$ cat config.mk
export PLATFORM = asap7
export DESIGN_NAME = duty_ramp_ctrl
export DESIGN_NICKNAME = d
export VERILOG_FILES = /design/src/rtl/duty_ramp_pkg.sv /design/src/rtl/pwm_period_cnt.sv /design/src/rtl/duty_ramp_ctrl.sv
export SDC_FILE = /design/constraint.sdc
export NUM_CORES = 1
export LEC_CHECK = 0
export BUFFER_PORTS_ARGS = -buffer_cell BUFx2_ASAP7_75t_R
export CORE_MARGIN = 2
export CORE_UTILIZATION = 30
export CORNER = TC
export DETAILED_ROUTE_END_ITERATION = 7
export SYNTH_ARGS = -nofsm -noshare
export SYNTH_HDL_FRONTEND = slang
export SYNTH_HIERARCHICAL = 1
export SYNTH_MINIMUM_KEEP_SIZE = 0
export SYNTH_SLANG_ARGS = --single-unit
$ cat constraint.sdc
# times in ps, capacitances in fF
create_clock -name clk -period 700 [get_ports clk]
set_clock_uncertainty 5 [all_clocks]
set_input_delay 35 -clock clk [delete_from_list [all_inputs] [get_ports clk]]
set_output_delay 35 -clock clk [all_outputs]
set_load 0.5 [all_outputs]
$ cat src/rtl/duty_ramp_pkg.sv
// Shared types and default widths for the duty ramp controller.
package duty_ramp_pkg;

  localparam int DEF_DUTY_WIDTH = 8;
  localparam int DEF_STEP_WIDTH = 4;
  localparam int DEF_DIV_WIDTH  = 8;

  typedef enum logic [1:0] {
    IDLE = 2'd0,
    RAMP = 2'd1,
    HOLD = 2'd2,
    STOP = 2'd3
  } state_e;

endpackage

$ cat src/rtl/pwm_period_cnt.sv
// Free-running PWM period counter; period_tick marks the last cycle of each period.
module pwm_period_cnt
  import duty_ramp_pkg::*;
#(
  parameter int DUTY_WIDTH = DEF_DUTY_WIDTH
) (
  input  logic clk,
  input  logic rst_n,
  output logic period_tick
);

  localparam logic [DUTY_WIDTH-1:0] CNT_PRE = {{(DUTY_WIDTH-1){1'b1}}, 1'b0};

  logic [DUTY_WIDTH-1:0] cnt_q;
  logic                  tick_q;

  // Tick is registered one cycle early so it is high exactly while cnt_q == max.
  always_ff @(posedge clk or negedge rst_n) begin
    if (!rst_n) begin
      cnt_q  <= '0;
      tick_q <= 1'b0;
    end else begin
      cnt_q  <= cnt_q + 1'b1;
      tick_q <= (cnt_q == CNT_PRE);
    end
  end

  assign period_tick = tick_q;

endmodule

$ cat src/rtl/duty_ramp_ctrl.sv
// Ramps a PWM duty value toward a commanded target in period-aligned steps,
// with an emergency stop that forces the duty to zero.
module duty_ramp_ctrl
  import duty_ramp_pkg::*;
#(
  parameter int DUTY_WIDTH = DEF_DUTY_WIDTH,
  parameter int STEP_WIDTH = DEF_STEP_WIDTH,
  parameter int DIV_WIDTH  = DEF_DIV_WIDTH
) (
  input  logic                  clk,
  input  logic                  rst_n,
  input  logic                  cmd_valid,
  output logic                  cmd_ready,
  input  logic [DUTY_WIDTH-1:0] cmd_duty,
  input  logic [STEP_WIDTH-1:0] cmd_step,
  input  logic [DIV_WIDTH-1:0]  cmd_div,
  input  logic                  estop,
  output logic [DUTY_WIDTH-1:0] duty_out,
  output logic                  period_tick,
  output logic                  busy,
  output logic                  done
);

  localparam int EW = DUTY_WIDTH + STEP_WIDTH;

  state_e                state_q, state_d;
  logic [DUTY_WIDTH-1:0] duty_q, duty_d;
  logic [DUTY_WIDTH-1:0] tgt_q, tgt_d;
  logic [STEP_WIDTH-1:0] step_q, step_d;
  logic [DIV_WIDTH-1:0]  div_q, div_d;
  logic [DIV_WIDTH-1:0]  dcnt_q, dcnt_d;
  logic                  done_q, done_d;
  logic                  pend_q, pend_d;

  logic                  tick;
  logic                  accept;
  logic                  up;
  logic [EW-1:0]         duty_x, tgt_x, step_x, diff_x;
  logic [DUTY_WIDTH-1:0] step_duty;

  pwm_period_cnt #(.DUTY_WIDTH(DUTY_WIDTH)) u_period (
    .clk         (clk),
    .rst_n       (rst_n),
    .period_tick (tick)
  );

  assign cmd_ready = (state_q != STOP) && !estop;
  assign accept    = cmd_valid && cmd_ready;

  // Distance is compared at extended width so a wide step never aliases.
  always_comb begin
    duty_x = {{STEP_WIDTH{1'b0}}, duty_q};
    tgt_x  = {{STEP_WIDTH{1'b0}}, tgt_q};
    step_x = {{DUTY_WIDTH{1'b0}}, step_q};
    up     = tgt_x > duty_x;
    diff_x = up ? (tgt_x - duty_x) : (duty_x - tgt_x);
    if (step_q == '0 || diff_x <= step_x) step_duty = tgt_q;
    else if (up)                          step_duty = duty_q + DUTY_WIDTH'(step_q);
    else                                  step_duty = duty_q - DUTY_WIDTH'(step_q);
  end

  always_comb begin
    state_d = state_q;
    duty_d  = duty_q;
    tgt_d   = tgt_q;
    step_d  = step_q;
    div_d   = div_q;
    dcnt_d  = dcnt_q;
    pend_d  = pend_q;
    done_d  = 1'b0;
    if (estop) begin
      state_d = STOP;
      duty_d  = '0;
      tgt_d   = '0;
      dcnt_d  = '0;
      pend_d  = 1'b0;
    end else if (state_q == STOP) begin
      state_d = IDLE;
    end else if (accept) begin
      // A command wins over a same-edge step; the step is simply dropped.
      tgt_d  = cmd_duty;
      step_d = cmd_step;
      div_d  = cmd_div;
      dcnt_d = '0;
      if (cmd_duty == duty_q) begin
        state_d = HOLD;
        pend_d  = 1'b1;
      end else begin
        state_d = RAMP;
        pend_d  = 1'b0;
      end
    end else if (tick && pend_q) begin
      done_d = 1'b1;
      pend_d = 1'b0;
    end else if (tick && state_q == RAMP) begin
      if (dcnt_q == div_q) begin
        dcnt_d = '0;
        duty_d = step_duty;
        if (step_duty == tgt_q) begin
          done_d  = 1'b1;
          state_d = HOLD;
        end
      end else begin
        dcnt_d = dcnt_q + 1'b1;
      end
    end
  end

  always_ff @(posedge clk or negedge rst_n) begin
    if (!rst_n) begin
      state_q <= IDLE;
      duty_q  <= '0;
      tgt_q   <= '0;
      step_q  <= '0;
      div_q   <= '0;
      dcnt_q  <= '0;
      done_q  <= 1'b0;
      pend_q  <= 1'b0;
    end else begin
      state_q <= state_d;
      duty_q  <= duty_d;
      tgt_q   <= tgt_d;
      step_q  <= step_d;
      div_q   <= div_d;
      dcnt_q  <= dcnt_d;
      done_q  <= done_d;
      pend_q  <= pend_d;
    end
  end

  assign duty_out    = duty_q;
  assign period_tick = tick;
  assign busy        = (state_q == RAMP);
  assign done        = done_q;

endmodule

==> metrics.txt <==
Starting Density 0.309; Critical Path End Type flip-flop; Setup Crit Path Kind flip-flop to flip-flop; vias in the first global route approximately 4k; P_sw approximately 0.13 mW; Synth Flop Type DFFASRHQNx1; number of I/O pins 36; DIE AREA between 300 and 400 um^2; multi-input logic area between 30 and 40 um^2; WP data arrival between 600 and 700 ps; vias roughly 4.4k; sequential power share 0.257; worst r2r path cells 12; Mapped Avg Cell Area 0.135 um^2; worst-path fanout max 10; aggregate global routing overflow 0; num rows between 50 and 60; hold_sp cmd_step[1]; die span in x about 18 um; CTS tree done; Clock Power Share 0.141; peak supply drop 1.06 mV; R2R Path End state_q[1]; CTS root buffer BUFx4; clock latency on the worst-skew pair 60 ps; hpwl dp 1030 um; PostCTS Resize Cnt 0; Nets between 500 and 600; Sw Ratio 0.418; clk buf depth 2; Hold Path Class primary input to flip-flop; most frequent cells in the layout BUFx2, DFFASRHQNx1, TIEHIx1; register area share after synthesis 0.312; largest net degree at the start of global routing 50; Async SR Flop Fraction 1.00; Setup TNS 0 ps; final hold vios 0; reg-to-reg slack, setup about 64 ps; Register Area approximately 19 um^2; dpl cells ~600; P_int 0.183 mW; DR WL/cell approximately 2.1 um; Critical R2R Launch duty_out[1]; ANT nets after route 0; max_slew headroom 0.306; synth unique cells 44; WL M4 113 um; share of layout cells above drive strength 1 0.413; Pwr Density 4690 nW/um^2; antenna cells 0; fill count roughly 930; final setup violation count 0; commonest non-fill, non-tap cell in the layout BUFx2; synthesis-to-finish area growth 12.5%; CORE AREA slightly below 200 um^2; Buffers on Ports 35; Data required, critical path between 700 and 800 ps; post-route clock period utilization 0.909; drt drc 0; Die Y between 15 and 20 um; # H-tree levels 2; Combinational Power Share 0.603; 1st-pass router iterations 2; static leakage around 50 nW; max-slew violations 0; worst-margin pin slew around 220 ps; post-route insts no fill 630; Worst setup SP type flip-flop; post-synthesis cell count 440; # clock sinks approximately 50; Yosys reg bits 49; M3 wire length between 600 and 700 um; vias per cell between 6 and 7; M2 Wirelength just under 500 um; Max Cap Viol 0; Hold Path Cell Cnt 3; status finished, final reports clean; minimum clock period 636 ps; first-pass GRT wire length 2100 um; clk slew on worst S/H paths around 30 ps; drt initial violations between 100 and 150; RSZ-0062 raised after global routing no; fmax 1.57 GHz; GRT Total Usage 0.0489; Worst Hold End step_q[1]; Syn. warnings 33; Mapped Area a little under 60 um^2; Routed WL 1330 um; Final Wtd Congestion ~0.57; Num CTS Buffers 5
what timing repair did:
action,CTS,global route
endpoints found under the setup margin,0,0
setup buffers,0,0
hold buffers,18,1
hold endpoints to repair,18,1
cell families (layout without fill, tap and decap cells):
family / count (synthesis) / in the layout / share of synthesized area
AO/OA/AOI/OAI: 126 / 126 / 0.237
XOR/XNOR: 46 / 46 / 0.124
adder cells (fa/ha/maj): 11 / 11 / 0.0279
buffers and inverters: 64 / 105 / 0.0782
flip-flops: 49 / 49 / 0.312
other: 2 / 49 / 0.00147
AND/OR/NAND/NOR: 142 / 142 / 0.219
synthesized netlist by cell type (2+ instances only):
cell,instances,area share
OA222x2,2,0.0059
NOR2x1,25,0.037
OAI21x1,7,0.014
AND4x1,9,0.015
OA211x2,22,0.043
INVx1,32,0.024
MAJx2,8,0.018
AO22x1,3,0.0066
AO21x2,3,0.0051
BUFx4f,2,0.0039
AND3x1,18,0.026
NAND2x1,21,0.031
OR3x1,17,0.025
BUFx6f,6,0.015
AO32x1,8,0.016
AOI221x1,3,0.010
BUFx2,10,0.012
AO221x1,4,0.0098
FAx1,3,0.010
AO21x1,40,0.059
OR4x1,10,0.017
AOI22x1,3,0.0074
INVx3,2,0.0025
NOR3x1,2,0.0054
DFFASRHQNx1,49,0.31
XNOR2x2,22,0.059
AOI21x1,3,0.0059
INVx8,2,0.0049
OR5x1,3,0.0059
OA21x2,24,0.041
BUFx3,5,0.0074
OR2x2,5,0.0074
XOR2x2,24,0.065
AND2x2,30,0.044
TIEHIx1,2,0.0015
INVx2,3,0.0029
per-layer routing:
metal  vias to the layer above  global-route usage  part of all wire
M7                           -                   0                 0
M6                           0                   0                 0
M5                           0             0.00952             0.018
M4                          22              0.0137             0.085
M3                         220               0.105              0.53
M2                        2469               0.108              0.37
M1                        1659                   -                 -
state kept, by name (all words and copies together) (netlist names):
signal                count
dcnt_q                    8
pend_q                    1
u_period/cnt_q            8
tgt_q                     8
state_q                   2
duty_out                  8
step_q                    4
u_period/period_tick      1
div_q                     8
done                      1
worst max-delay path: stages, from the launching register on:
cell,delay [ps]
DFFASRHQNx1,108
INVx8,21
OA211x2,42
AOI221x1,43
AOI221x1,72
BUFx3,47
OR5x1,46
AND3x1,19
OA211x2,34
OR4x1,70
NAND2x2,38
AO21x1,30
OA222x2,35
power by group through the flow:
stage                     logic, mW  registers (mW)  clock network [mW]
after CTS                     0.189          0.0807              0.0450
final                         0.189          0.0806              0.0442
after global routing          0.198          0.0815              0.0474
after detailed placement      0.186          0.0826                   0
after global placement        0.185          0.0824                   0
after floorplan               0.176          0.0775                   0
how the worst max path moves through the flow:
stage,startpoint,to,slack (ps),cells past startpoint
6_report,duty_out[1],state_q[1],64,12
5_1_grt,duty_out[1],state_q[1],46,12
4_1_cts,duty_out[1],state_q[1],71,12
3_3_place_gp,duty_out[1],state_q[1],86,12
2_1_floorplan,duty_out[1],state_q[1],177,14
3_5_place_dp,duty_out[1],state_q[1],73,12
through the flow:
stage	power, mW	cell area (um^2)	util	hold WS, ps	setup slack, ps
after floorplan	0.253	61.5	-	8.84	177
after global placement	0.268	64.8	0.336	54.8	86.0
after detailed placement	0.269	64.8	0.336	55.0	72.6
after CTS	0.314	66.9	0.347	2.09	71.0
after global routing	0.327	66.9	0.348	0.476	46.1
final	0.314	66.9	0.348	2.69	63.8
layout make-up:
cell class	count	area share
inverter	40	0.0316
clock buffer	6	0.00871
tap	102	0.0444
multi-input combinational	325	0.540
clock inverter	2	0.00261
timing repair buffer	57	0.0627
sequential	49	0.277
tie	49	0.0320
No activity file was read; power rests on OpenSTA's default activity.
